`config.mk`:
```
export PLATFORM = ihp-sg13g2
export DESIGN_NAME = stream_mux_arb
export DESIGN_NICKNAME = d
export VERILOG_FILES = /design/src/rtl/stream_mux_pkg.sv /design/src/rtl/rr_arbiter.sv /design/src/rtl/stream_mux_arb.sv
export SDC_FILE = /design/constraint.sdc
export NUM_CORES = 1
export LEC_CHECK = 0
export BUFFER_PORTS_ARGS = -buffer_cell sg13g2_buf_2
export CORE_AREA = 22 22 85 88
export CTS_CLUSTER_SIZE = 5
export DETAILED_ROUTE_END_ITERATION = 10
export DIE_AREA = 0 0 107 110
export GPL_ROUTABILITY_DRIVEN = 0
export PLACE_DENSITY = 0.77
export SYNTH_ARGS = -nofsm -noshare
export SYNTH_HDL_FRONTEND = slang
export SYNTH_SLANG_ARGS = --single-unit
```
`constraint.sdc`:
```
create_clock -name Clock -period 2.2 [get_ports Clock]
set_clock_uncertainty 0.1 [all_clocks]
set_input_delay 0.44 -clock Clock [delete_from_list [all_inputs] [get_ports Clock]]
set_output_delay 0.44 -clock Clock [all_outputs]
set_load 0.02 [all_outputs]
```
`src/rtl/stream_mux_pkg.sv`:
```
// Shared constants and helpers for the N:1 stream funnel.
package stream_mux_pkg;

   localparam int unsigned MUX_MODE_SEL = 0;
   localparam int unsigned MUX_MODE_RR  = 1;

   // Channel-index width, never narrower than one bit.
   function automatic int unsigned sel_width(input int unsigned n);
      return (n <= 2) ? 1 : $clog2(n);
   endfunction

endpackage

```
`src/rtl/rr_arbiter.sv`:
```
// Combinational round-robin arbiter: first requester at or after ptr, wrapping at N-1.
module rr_arbiter #(
   parameter int unsigned N  = 4,
   parameter int unsigned SW = 2
) (
   input  logic [N-1:0]  req,
   input  logic [SW-1:0] ptr,
   output logic [N-1:0]  gnt,
   output logic [SW-1:0] idx,
   output logic          any
);

   int unsigned c;

   // Walk offsets from far to near so the nearest requester wins.
   always_comb begin
      gnt = '0;
      idx = '0;
      any = 1'b0;
      c   = 0;
      for (int k = int'(N) - 1; k >= 0; k--) begin
         c = 32'(ptr) + unsigned'(k);
         if (c >= N) c = c - N;
         if (req[SW'(c)]) begin
            gnt          = '0;
            gnt[SW'(c)]  = 1'b1;
            idx          = SW'(c);
            any          = 1'b1;
         end
      end
   end

endmodule

```
`src/rtl/stream_mux_arb.sv`:
```
// N:1 valid/ready stream funnel with one registered output stage, select or round-robin steering.
// Optional packet lock (In_Last/Out_Last) enabled by STREAM_MUX_ARB_LOCK_EN.
module stream_mux_arb
   import stream_mux_pkg::*;
#(
   parameter  int unsigned N    = 4,
   parameter  int unsigned W    = 8,
   parameter  int unsigned MODE = MUX_MODE_SEL,
   localparam int unsigned SW   = sel_width(N)
) (
   input  logic           Clock,
   input  logic           Reset_n,
   input  logic [N*W-1:0] In_Data,
   input  logic [N-1:0]   In_Valid,
   output logic [N-1:0]   In_Ready,
`ifdef STREAM_MUX_ARB_LOCK_EN
   input  logic [N-1:0]   In_Last,
   output logic           Out_Last,
`endif
   input  logic [SW-1:0]  Select_Line,
   output logic [W-1:0]   Out_Data,
   output logic [SW-1:0]  Out_Chan,
   output logic           Out_Valid,
   input  logic           Out_Ready,
   output logic           Sel_Error
);

   logic          load, transfer, grant_valid, base_valid, in_range, sel_err_set;
   logic [N-1:0]  oh, base_oh;
   logic [SW-1:0] g, base_g;
   logic [W-1:0]  sel_data;

   assign load = !Out_Valid || Out_Ready;

   generate
      if (MODE == MUX_MODE_RR) begin : g_rr
         logic [SW-1:0] ptr_q;

         rr_arbiter #(.N(N), .SW(SW)) u_arb (
            .req (In_Valid),
            .ptr (ptr_q),
            .gnt (base_oh),
            .idx (base_g),
            .any (base_valid)
         );
         assign in_range = 1'b1;

         // Pointer wraps explicitly at N-1 so non-power-of-2 N works.
         always_ff @(posedge Clock) begin
            if (!Reset_n) begin
               ptr_q <= '0;
`ifdef STREAM_MUX_ARB_LOCK_EN
            end else if (transfer && |(oh & In_Last)) begin
`else
            end else if (transfer) begin
`endif
               ptr_q <= (g == SW'(N - 1)) ? '0 : g + 1'b1;
            end
         end
      end else begin : g_sel
         assign base_g   = Select_Line;
         assign in_range = 32'(Select_Line) < N;

         always_comb begin
            base_oh = '0;
            for (int unsigned i = 0; i < N; i++)
               if (Select_Line == SW'(i)) base_oh[i] = 1'b1;
         end
         assign base_valid = |(base_oh & In_Valid);
      end
   endgenerate

`ifdef STREAM_MUX_ARB_LOCK_EN
   logic          lock_q, sel_last;
   logic [N-1:0]  lock_oh_q;
   logic [SW-1:0] lock_chan_q;

   assign oh          = lock_q ? lock_oh_q : base_oh;
   assign g           = lock_q ? lock_chan_q : base_g;
   assign grant_valid = lock_q ? |(lock_oh_q & In_Valid) : base_valid;
   assign sel_last    = |(oh & In_Last);
   assign sel_err_set = !in_range && (|In_Valid) && !lock_q;

   // Hold the grant on the current channel until its last word transfers.
   always_ff @(posedge Clock) begin
      if (!Reset_n) begin
         lock_q      <= 1'b0;
         lock_oh_q   <= '0;
         lock_chan_q <= '0;
         Out_Last    <= 1'b0;
      end else if (transfer) begin
         lock_q      <= !sel_last;
         lock_oh_q   <= oh;
         lock_chan_q <= g;
         Out_Last    <= sel_last;
      end
   end
`else
   assign oh          = base_oh;
   assign g           = base_g;
   assign grant_valid = base_valid;
   assign sel_err_set = !in_range && (|In_Valid);
`endif

   assign transfer = Reset_n && load && grant_valid;
   assign In_Ready = transfer ? oh : '0;

   always_comb begin
      sel_data = '0;
      for (int unsigned i = 0; i < N; i++)
         if (oh[i]) sel_data = sel_data | In_Data[i*W +: W];
   end

   // Output stage: load on transfer, drain when nothing is granted, hold on stall.
   always_ff @(posedge Clock) begin
      if (!Reset_n) begin
         Out_Data  <= '0;
         Out_Chan  <= '0;
         Out_Valid <= 1'b0;
         Sel_Error <= 1'b0;
      end else begin
         if (transfer) begin
            Out_Data  <= sel_data;
            Out_Chan  <= g;
            Out_Valid <= 1'b1;
         end else if (load) begin
            Out_Valid <= 1'b0;
         end
         if (sel_err_set) Sel_Error <= 1'b1;
      end
   end

endmodule

```
==> results of run 1 <==
-- metrics by stage --
step	std cells	cell area, µm²	hold WS [ns]	util (%)	setup slack (ns)
final	138	1900	0.2048	47.01	0.3984
after global routing	138	1900	0.2310	47.01	0.3276
after CTS	138	1900	0.2065	47.01	0.4064
after detailed placement	134	1867	0.1874	46.21	0.4069
after global placement	134	1867	0.1840	46.21	0.4319
after floorplan	80	1435	0.2355	-	0.5807
-- power by group through the flow --
| stage | clock network, mW | logic [mW] | registers, mW |
|---|---|---|---|
| CTS | 0.0739 | 0.101 | 0.288 |
| global route | 0.0820 | 0.109 | 0.288 |
| global placement | 0 | 0.0984 | 0.293 |
| detailed placement | 0 | 0.100 | 0.293 |
| floorplan | 0 | 0.0566 | 0.300 |
| finish | 0.0734 | 0.101 | 0.287 |
-- final cells by class --
cell class / count / area share, %
inverter: 4 / 1.146
multi-input combinational: 47 / 35.91
sequential: 11 / 28.37
clock inverter: 1 / 0.2865
tie: 12 / 4.585
clock buffer: 3 / 1.433
timing repair buffer: 60 / 28.27
-- worst min-delay path: cells and delay by family, from the launching register on --
| family | cells | cell delay (ns) |
|---|---|---|
| compound gates | 1 | 0.05 |
| simple gates | 1 | 0.03 |
| flops | 1 | 0.19 |
-- layer usage --
layer   share of wire (%)  vias up
Metal1                  -      385
Metal2                 63      323
Metal3                 35       20
Metal4                1.9        0
Metal5                  0        -
-- worst paths after layout --
path | from | endpoint | slack (ns)
worst max register to register | Out_Valid | Out_Data[1] | 0.96
worst min register to register | Out_Chan[1] | Out_Chan[1] | 0.20
worst min-delay path | Out_Chan[1] | Out_Chan[1] | 0.20
worst max-delay path | Select_Line[1] | In_Ready[3] | 0.40
-- synthesized netlist by cell type --
cell type	instances
tielo	1
nand2_1	11
dfrbpq_1	11
mux4_1	9
nor2_1	2
and2_1	1
buf_4	1
mux2_1	1
nand2b_1	9
buf_1	3
buf_16	1
nor4_1	1
tiehi	1
nor3_1	1
a21oi_2	1
a21oi_1	9
inv_1	4
nand4_1	1
nand3_1	1
buf_8	1
-- flip-flops by register name (all words and copies together), names as in the netlist --
name	flops
Out_Data	8
Out_Chan	2
Out_Valid	1
-- cell families (layout without fill, tap and decap cells) --
group                  count (synthesis)  count (layout)
muxes                                 10              10
AOI/OAI and AO/OA                     10              10
DFF                                   11              11
and+or+nand+nor                       27              27
buffers and inverters                 10              68
other                                  2              12
==> impl_metrics.ini, run 1 <==
[grt]
grt_pass1_vias = 732
grt_use_metal3_pct = 5.541
use_metal4_pct = 0
grt_first_pass_wirelength_mm = 5.536
grt-busiest-layer = Metal2
gr-total-overflow = 0
use_metal2_pct = 13.73
antenna_found_initial = 0
grt_max_degree = 9
grt.total_usage_pct = 4.583

[logic_synthesis]
ys_ff_latch = 11
synthMuxAreaShare_pct = 26.50
yosysUniqueCellTypes = 20
synth_top_area_share_pct = 39.55
syn_area_per_cell_um2 = 19.47
seq_area_frac_synth_pct = 39.55
yosys.area_share.simple_pct = 16.51
ys_warn_count = 1
syn_area_mm2 = 0.001363
synth_xor_area_share_pct = 0
yosys.area.top_type = dfrbpq_1
synth_compound_area_share_pct = 7.057
syn_inst = 70
synth_comb_area_leader = multiplexers
synthTopCellsByArea = dfrbpq_1, mux4_1, a21oi_1, nand2b_1, nand2_1

[sta]
rsz0062_at_grt = no
period_needed_ns = 1.802
finalHoldViolations = 0
timing.setup.tns_ns = 0
relSlewSlack_pct = 86.91
worst_pin_slew_ns = 0.3281
fmax_mhz = 555.0
fin_crit_sh_pct = 81.89
setup_viol = 0
fanout_violations = 0
finalMaxSlewViolations = 0

[setup_path]
worst_setup_path_end_kind = output pin
crit_path_max_incr_delay_ns = 0.29
worstPathRequired_ns = 1.66
crit_chain = buf_2 -> buf_1 -> nand4_1 -> nor2_1 -> buf_2
criticalPathCategory = input pin to output pin
worstSetupStartpointType = input pin
slowest_stage = buf_1
reg2reg_depth = 6
cp.arrival_ns = 1.26
cp_num_cells = 5
cp_common_cell = buf_2
path_max_fanout = 8
crit_buf_inv = 3
cp_top_family = buffers and inverters

[floorplanning]
die_x_um = 107
initial_core_util_pct = 33.72
ios = 57
dieArea_mm2 = 0.01177
core_area_mm2 = 0.004041
die_h_um = 110
taps = 0
fp-row-count = 17

[final_layout]
drive_above_1_share_pct = 43.48
final_common_cell = buf_2
layout_common_cells = buf_2, dfrbpq_1, tiehi, nand2_1
diodes = 0
syn_to_final_growth_pct = 39.41
nFillCells = 250
seqCellArea_um2 = 538.9
multi_input_area_um2 = 682.2
nets = 180

[clock_network]
cts_buffer_depth = 2
postCtsHoldBufs = 0
cts_resized = 0
cts_setup_buffers = 0
cts.sinks = 11
cts_buffers = 3
ctsHtreeMaxLevel = 1
clk_latency_ns = 0.17
cts_tree = built
cts-root-buf = buf_2
clkTransAtPathRegs_ns = 0.07

[routing]
vias = 728
drt_iter0_drc = 42
drt-vias-per-instance = 5.275
drt-total-wl_mm = 3.880
metal4_wirelength_um = 73
first_pass_iters = 4
route.metal3.wl_mm = 1.361
detail_route.drc_violations = 0
ant_nets = 0
metal2Wirelength_mm = 2.445
wl_per_cell_um = 28.12

[pwr]
powerDensity_mw_per_mm2 = 243.2
clockPowerShare_pct = 15.9
p_sw_share_pct = 20.25
internal_power_mw = 0.3682
total_power_mw = 0.4619
comb_power_share_pct = 21.9
power_switching_mw = 0.09355
seqPwrFrac_pct = 62.2
p_leak_nw = 143.5
vdd_drop_max_mv = 0.6353

[run]
drv_cap = 0

[worst_hold_path]
hold_depth = 2
hp-class = register to register

[place]
io_buffers = 55
dpl.hpwl_mm = 3.472

[status]
status = finished, final reports clean
No activity file was read; power rests on OpenSTA's default activity.
==> inputs of run 2 (changes only) <==
--- a/config.mk
+++ b/config.mk
@@ -5,13 +5,14 @@
 export SDC_FILE = /design/constraint.sdc
 export NUM_CORES = 1
 export LEC_CHECK = 0
+export ABC_AREA = 1
 export BUFFER_PORTS_ARGS = -buffer_cell sg13g2_buf_2
 export CORE_AREA = 22 22 85 88
 export CTS_CLUSTER_SIZE = 5
 export DETAILED_ROUTE_END_ITERATION = 10
 export DIE_AREA = 0 0 107 110
 export GPL_ROUTABILITY_DRIVEN = 0
-export PLACE_DENSITY = 0.77
+export PLACE_DENSITY = 0.83
 export SYNTH_ARGS = -nofsm -noshare
 export SYNTH_HDL_FRONTEND = slang
 export SYNTH_SLANG_ARGS = --single-unit
==> constraint.sdc (replaced) <==
create_clock -name Clock -period 1.7 [get_ports Clock]
set_clock_uncertainty 0.1 [all_clocks]
set_input_delay 0.34 -clock Clock [delete_from_list [all_inputs] [get_ports Clock]]
set_output_delay 0.34 -clock Clock [all_outputs]
set_load 0.02 [all_outputs]
==> run 2 against run 1 <==
Net effect:
- clock-buffer cell count stayed put
- area after synthesis is 17% higher
- register-to-register slack worse by 0.37 ns
- combinational power is 42% higher
- power is 32% higher
- global-route usage is 0.77 points higher
- highest routed layer unchanged
- critical path depth is 4 higher
- clock power is 21% higher
==> impl_metrics.ini, run 2 <==
[routing]
ant_nets = 0
drt-vias-per-instance = 4.723
wl_per_cell_um = 21.34
drt_iter0_drc = 38
detail_route.drc_violations = 0
vias = 954
first_pass_iters = 4
drt-total-wl_mm = 4.311

[sta]
fin_crit_sh_pct = 92.13
rsz0062_at_grt = no
fmax_mhz = 638.5
holdWs_ns = 0.2120
timing.setup.tns_ns = 0
finalHoldViolations = 0
period_needed_ns = 1.566
finalMaxSlewViolations = 0
fanout_violations = 0
worst_pin_slew_ns = 0.1695
relSlewSlack_pct = 93.24
setup_viol = 0

[floorplanning]
die_h_um = 110
core_area_mm2 = 0.004041
initial_core_util_pct = 39.38
die_x_um = 107
dieArea_mm2 = 0.01177
fp-row-count = 17
taps = 0
ios = 57

[clock_network]
cts_resized = 0
cts_tree = built
cts_buffers = 3
postCtsHoldBufs = 0
ctsHtreeMaxLevel = 1
clk_latency_ns = 0.16
clkTransAtPathRegs_ns = 0.06
cts_buffer_depth = 2
cts.sinks = 11
cts-root-buf = buf_2
cts_setup_buffers = 0

[setup_path]
slowest_stage = nor2b_2
worstPathRequired_ns = 1.26
crit_path_max_incr_delay_ns = 0.15
cp_num_cells = 9
crit_chain = buf_2 -> inv_1 -> nand3_1 -> nand2_1 -> nor2_2 -> nor2b_2 -> inv_4 -> nor3_2 -> buf_2
cp_common_cell = buf_2
path_max_fanout = 7
criticalPathCategory = input pin to output pin
reg2reg_depth = 6
worst_setup_path_end_kind = output pin
cp_top_family = simple AND/OR/NAND/NOR gates
crit_buf_inv = 4
worstSetupStartpointType = input pin
cp.arrival_ns = 1.13

[final_layout]
largest_register_ffs = 8
reg.largest.list = Out_Data (8), Out_Chan (2), Out_Valid (1)
diodes = 0
fin_util_pct = 52.99
nFillCells = 251
multi_input_area_um2 = 887.2
seqCellArea_um2 = 538.9
drive_above_1_share_pct = 33.66
final_common_cell = buf_2
syn_to_final_growth_pct = 34.55
nets = 244
largest-register = Out_Data
layout_common_cells = buf_2, nand2_1, nor2_1

[logic_synthesis]
synth_top_area_share_pct = 33.87
seq_area_frac_synth_pct = 33.87
yosys.area.top_type = dfrbpq_1
syn_inst = 131
synth_common_cells = nand2_1, nor2_1, nand3_1
yosysUniqueCellTypes = 20
ys_warn_count = 1
syn_area_per_cell_um2 = 12.15
syn_area_mm2 = 0.001591
synthTopCellsByArea = dfrbpq_1, nand2_1, nor2_1, nand3_1, and2_1
yosysMostFrequentCell = nand2_1
ys.flop_type = dfrbpq_1
ys_ff_latch = 11

[grt]
grt_max_degree = 9
grt_pass1_vias = 1007
grt_first_pass_wirelength_mm = 6.681
grt.total_usage_pct = 5.355
antenna_found_initial = 0
gr-total-overflow = 0

[pwr]
p_leak_nw = 127.7
powerDensity_mw_per_mm2 = 285.3
vdd_drop_max_mv = 0.7442

[worst_hold_path]
hold_depth = 2
hp-class = register to register

[place]
io_buffers = 55
dpl.hpwl_mm = 3.798

[run]
drv_cap = 0

[status]
status = finished, final reports clean
[run 2: cell types whose count changed in the layout (fill, tap and decap cells not counted), moves of 3 or more]
| cell | delta |
|---|---|
| nor2_1 | +16 |
| nand2b_1 | -9 |
| and2_1 | +9 |
| buf_1 | +4 |
| nor3_1 | +6 |
| nor2b_1 | +10 |
| nand2_2 | +3 |
| nor2_2 | +4 |
| a21oi_1 | -7 |
| mux4_1 | -9 |
| nand3_1 | +13 |
| nand2_1 | +25 |
[run 2: cell type report]
cell class | count | share of cell area [%]
clock buffer | 3 | 1.271
clock inverter | 1 | 0.2542
inverter | 6 | 1.780
multi-input combinational | 106 | 41.44
sequential | 11 | 25.17
tie | 12 | 4.068
timing repair buffer | 63 | 26.02
[run 2: worst paths after layout]
path | slack (ns) | from | to
max reg2reg | 0.59 | Out_Valid | Out_Data[4]
min reg2reg | 0.21 | Out_Data[7] | Out_Data[7]
max | 0.13 | Select_Line[0] | In_Ready[3]
min | 0.21 | Out_Data[7] | Out_Data[7]
[run 2: kinds of logic (layout without fill, tap and decap cells)]
group                  count (synthesis)  after routing  share of synthesized area (%)
DFF                                   11             11                          33.87
AOI/OAI and AO/OA                      2              2                          1.140
other                                  2             12                         0.9122
buffers and inverters                 12             73                          9.464
and+or+nand+nor                      104            104                          54.62
[run 2: tightest hold or removal path: cells and delay by family (launching register included)]
| kind | cells | cell delay, ns |
|---|---|---|
| DFF | 1 | 0.19 |
| and+or+nand+nor | 2 | 0.10 |
[run 2: where the power goes]
part           internal [mW]  switching [mW]
Combinational         0.0664          0.0770
Sequential             0.372         0.00663
Clock                 0.0370          0.0516
Total                  0.475           0.135
[run 2: layer usage]
layer / wire (µm) / vias up / GRT usage, %
Metal1: - / 544 / -
Metal2: 2593 / 404 / 14.91
Metal3: 1696 / 6 / 7.357
Metal4: 21 / 0 / 0
Metal5: 0 / - / 0
[run 2: metrics by stage]
step	instances	cell area (µm²)	worst slack (ns)	total power, mW
finish	202	2141	0.1337	0.6108
global route	202	2141	0.04973	0.6388
CTS	202	2141	0.1376	0.6128
detailed placement	198	2108	0.1375	0.5283
global placement	198	2108	0.1704	0.5250
floorplan	141	1664	0.2569	0.4752
==> inputs of run 3 (changes only) <==
--- a/config.mk
+++ b/config.mk
@@ -6,13 +6,13 @@
 export NUM_CORES = 1
 export LEC_CHECK = 0
 export ABC_AREA = 1
-export BUFFER_PORTS_ARGS = -buffer_cell sg13g2_buf_2
 export CORE_AREA = 22 22 85 88
 export CTS_CLUSTER_SIZE = 5
 export DETAILED_ROUTE_END_ITERATION = 10
 export DIE_AREA = 0 0 107 110
+export DONT_BUFFER_PORTS = 1
 export GPL_ROUTABILITY_DRIVEN = 0
-export PLACE_DENSITY = 0.83
+export PLACE_DENSITY = 0.66
 export SYNTH_ARGS = -nofsm -noshare
 export SYNTH_HDL_FRONTEND = slang
 export SYNTH_SLANG_ARGS = --single-unit
==> constraint.sdc (replaced) <==
create_clock -name Clock -period 1.7 [get_ports Clock]
set_clock_uncertainty 0.1 [all_clocks]
set_input_delay 0.085 -clock Clock [delete_from_list [all_inputs] [get_ports Clock]]
set_output_delay 0.085 -clock Clock [all_outputs]
set_load 0.02 [all_outputs]
==> run 3 against run 2 <==
Net effect:
- critical endpoint is now In_Ready[2]
- power decreased by 6.3%
- non-clock buffer count decreased by 55
- cell area decreased by 22%
- first-iteration DRC count increased by 76%
- largest cell class unchanged
==> impl_metrics.ini, run 3 (synthesis results as in run 2) <==
[clock_network]
postCtsHoldBufs = 2
cts_buffers = 3
cts_resized = 0
ctsHtreeMaxLevel = 1
clkTransAtPathRegs_ns = 0.07
cts_setup_buffers = 0
cts-root-buf = buf_2
cts.sinks = 11
cts_buffer_depth = 2
clk_latency_ns = 0.17
cts_tree = built

[place]
dp_slack_ns = 0.5842
io_buffers = 0
dpl.hpwl_mm = 3.541

[sta]
period_needed_ns = 1.476
fin_crit_sh_pct = 86.84
fmax_mhz = 677.4
layout_setup_ws_ns = 0.2237
rsz0062_at_grt = no
worst_pin_slew_ns = 0.2144
timing.setup.tns_ns = 0
finalMaxSlewViolations = 0
setup_viol = 0
finalHoldViolations = 0
relSlewSlack_pct = 91.45
fanout_violations = 0

[pwr]
powerDensity_mw_per_mm2 = 344.6
vdd_drop_max_mv = 1.717
p_leak_nw = 151.3
total_power_mw = 0.5721

[final_layout]
final_common_cell = nand2_1
syn_to_final_growth_pct = 4.333
largest-register = Out_Data
largest_register_ffs = 8
drive_above_1_share_pct = 8.844
nets = 189
reg.largest.list = Out_Data (8), Out_Chan (2), Out_Valid (1)
fin_util_pct = 41.09
layout_common_cells = nand2_1, nor2_1, nand3_1
diodes = 0

[setup_path]
cp_top_family = buffers and inverters
worstPathRequired_ns = 1.51
cp.arrival_ns = 1.29
path_max_fanout = 8
r2r-start = Out_Valid
crit_start = Reset_n
worst_setup_path_end_kind = output pin
crit_chain = dlygate4sd3_1 -> buf_1 -> inv_1 -> a21oi_1 -> nor2b_2 -> inv_4 -> nor2b_1
cp_num_cells = 7
criticalPathCategory = input pin to output pin
slowest_stage = dlygate4sd3_1
reg2reg_depth = 6
crit_buf_inv = 4
worstSetupStartpointType = input pin
crit_path_max_incr_delay_ns = 0.40

[run]
drv_cap = 0

[grt]
grt_max_degree = 14
grt_pass1_vias = 825
grt.total_usage_pct = 5.050
antenna_found_initial = 0
gr-total-overflow = 0
grt_first_pass_wirelength_mm = 6.192

[routing]
ant_nets = 0
drt-vias-per-instance = 5.537
vias = 814
wl_per_cell_um = 29.03
drt-total-wl_mm = 4.268
detail_route.drc_violations = 0
drt_iter0_drc = 67
first_pass_iters = 4

[floorplanning]
taps = 0
core_area_mm2 = 0.004041
initial_core_util_pct = 39.38
fp-row-count = 17
dieArea_mm2 = 0.01177
die_h_um = 110
ios = 57
die_x_um = 107

[status]
status = finished, final reports clean

[worst_hold_path]
hold_depth = 4
min_from = In_Valid[0]
hp-class = input pin to register
==> run 3: changes by cell type in the layout (fill, tap and decap cells not counted) <==
cell,change
buf_2,-55
buf_1,-2
dlygate4sd3_1,+2
==> run 3: final timing paths <==
| path | end | slack [ns] |
|---|---|---|
| min reg2reg | Out_Data[1] | 0.28 |
| min | Out_Valid | 0.06 |
| max | In_Ready[2] | 0.22 |
| max reg2reg | Out_Data[7] | 0.56 |
==> run 3: where the power goes <==
part	switching [mW]	total [mW]	internal, mW
combinational	0.0492	0.0838	0.0346
sequential	0.0200	0.391	0.371
clock	0.0597	0.0971	0.0372
==> run 3: per-stage QoR <==
step                cell area (µm²)  hold slack [ns]  instances
finish                         1660          0.05940        147
detailed placement             1588          0.08218        140
floorplan                      1664          0.07617        141
CTS                            1653          0.06162        146
global route                   1660          0.07329        147
global placement               1588          0.07983        140
==> run 3: final cells by class <==
| class | instances | area (µm²) |
|---|---|---|
| clock buffers | 3 | 27.22 |
| flip-flops and latches | 11 | 538.9 |
| clock inverters | 1 | 5.443 |
| tie cells | 12 | 87.09 |
| inverters | 6 | 38.10 |
| multi-input cells | 106 | 887.2 |
| fillers | 276 | 2380 |
| repair buffers | 8 | 76.20 |
==> run 3: tightest hold or removal path: cells and delay by family <==
family / cells / cell delay [ns]
compound gates: 1 / 0.07
simple gates: 3 / 0.12
==> run 3: routing by layer <==
metal,share of wire [%],track usage [%],wire [µm],up-vias
Metal1,-,-,-,435
Metal2,54,13.40,2322,369
Metal3,44,7.452,1887,10
Metal4,1.4,0,58,0
Metal5,0,0,0,-
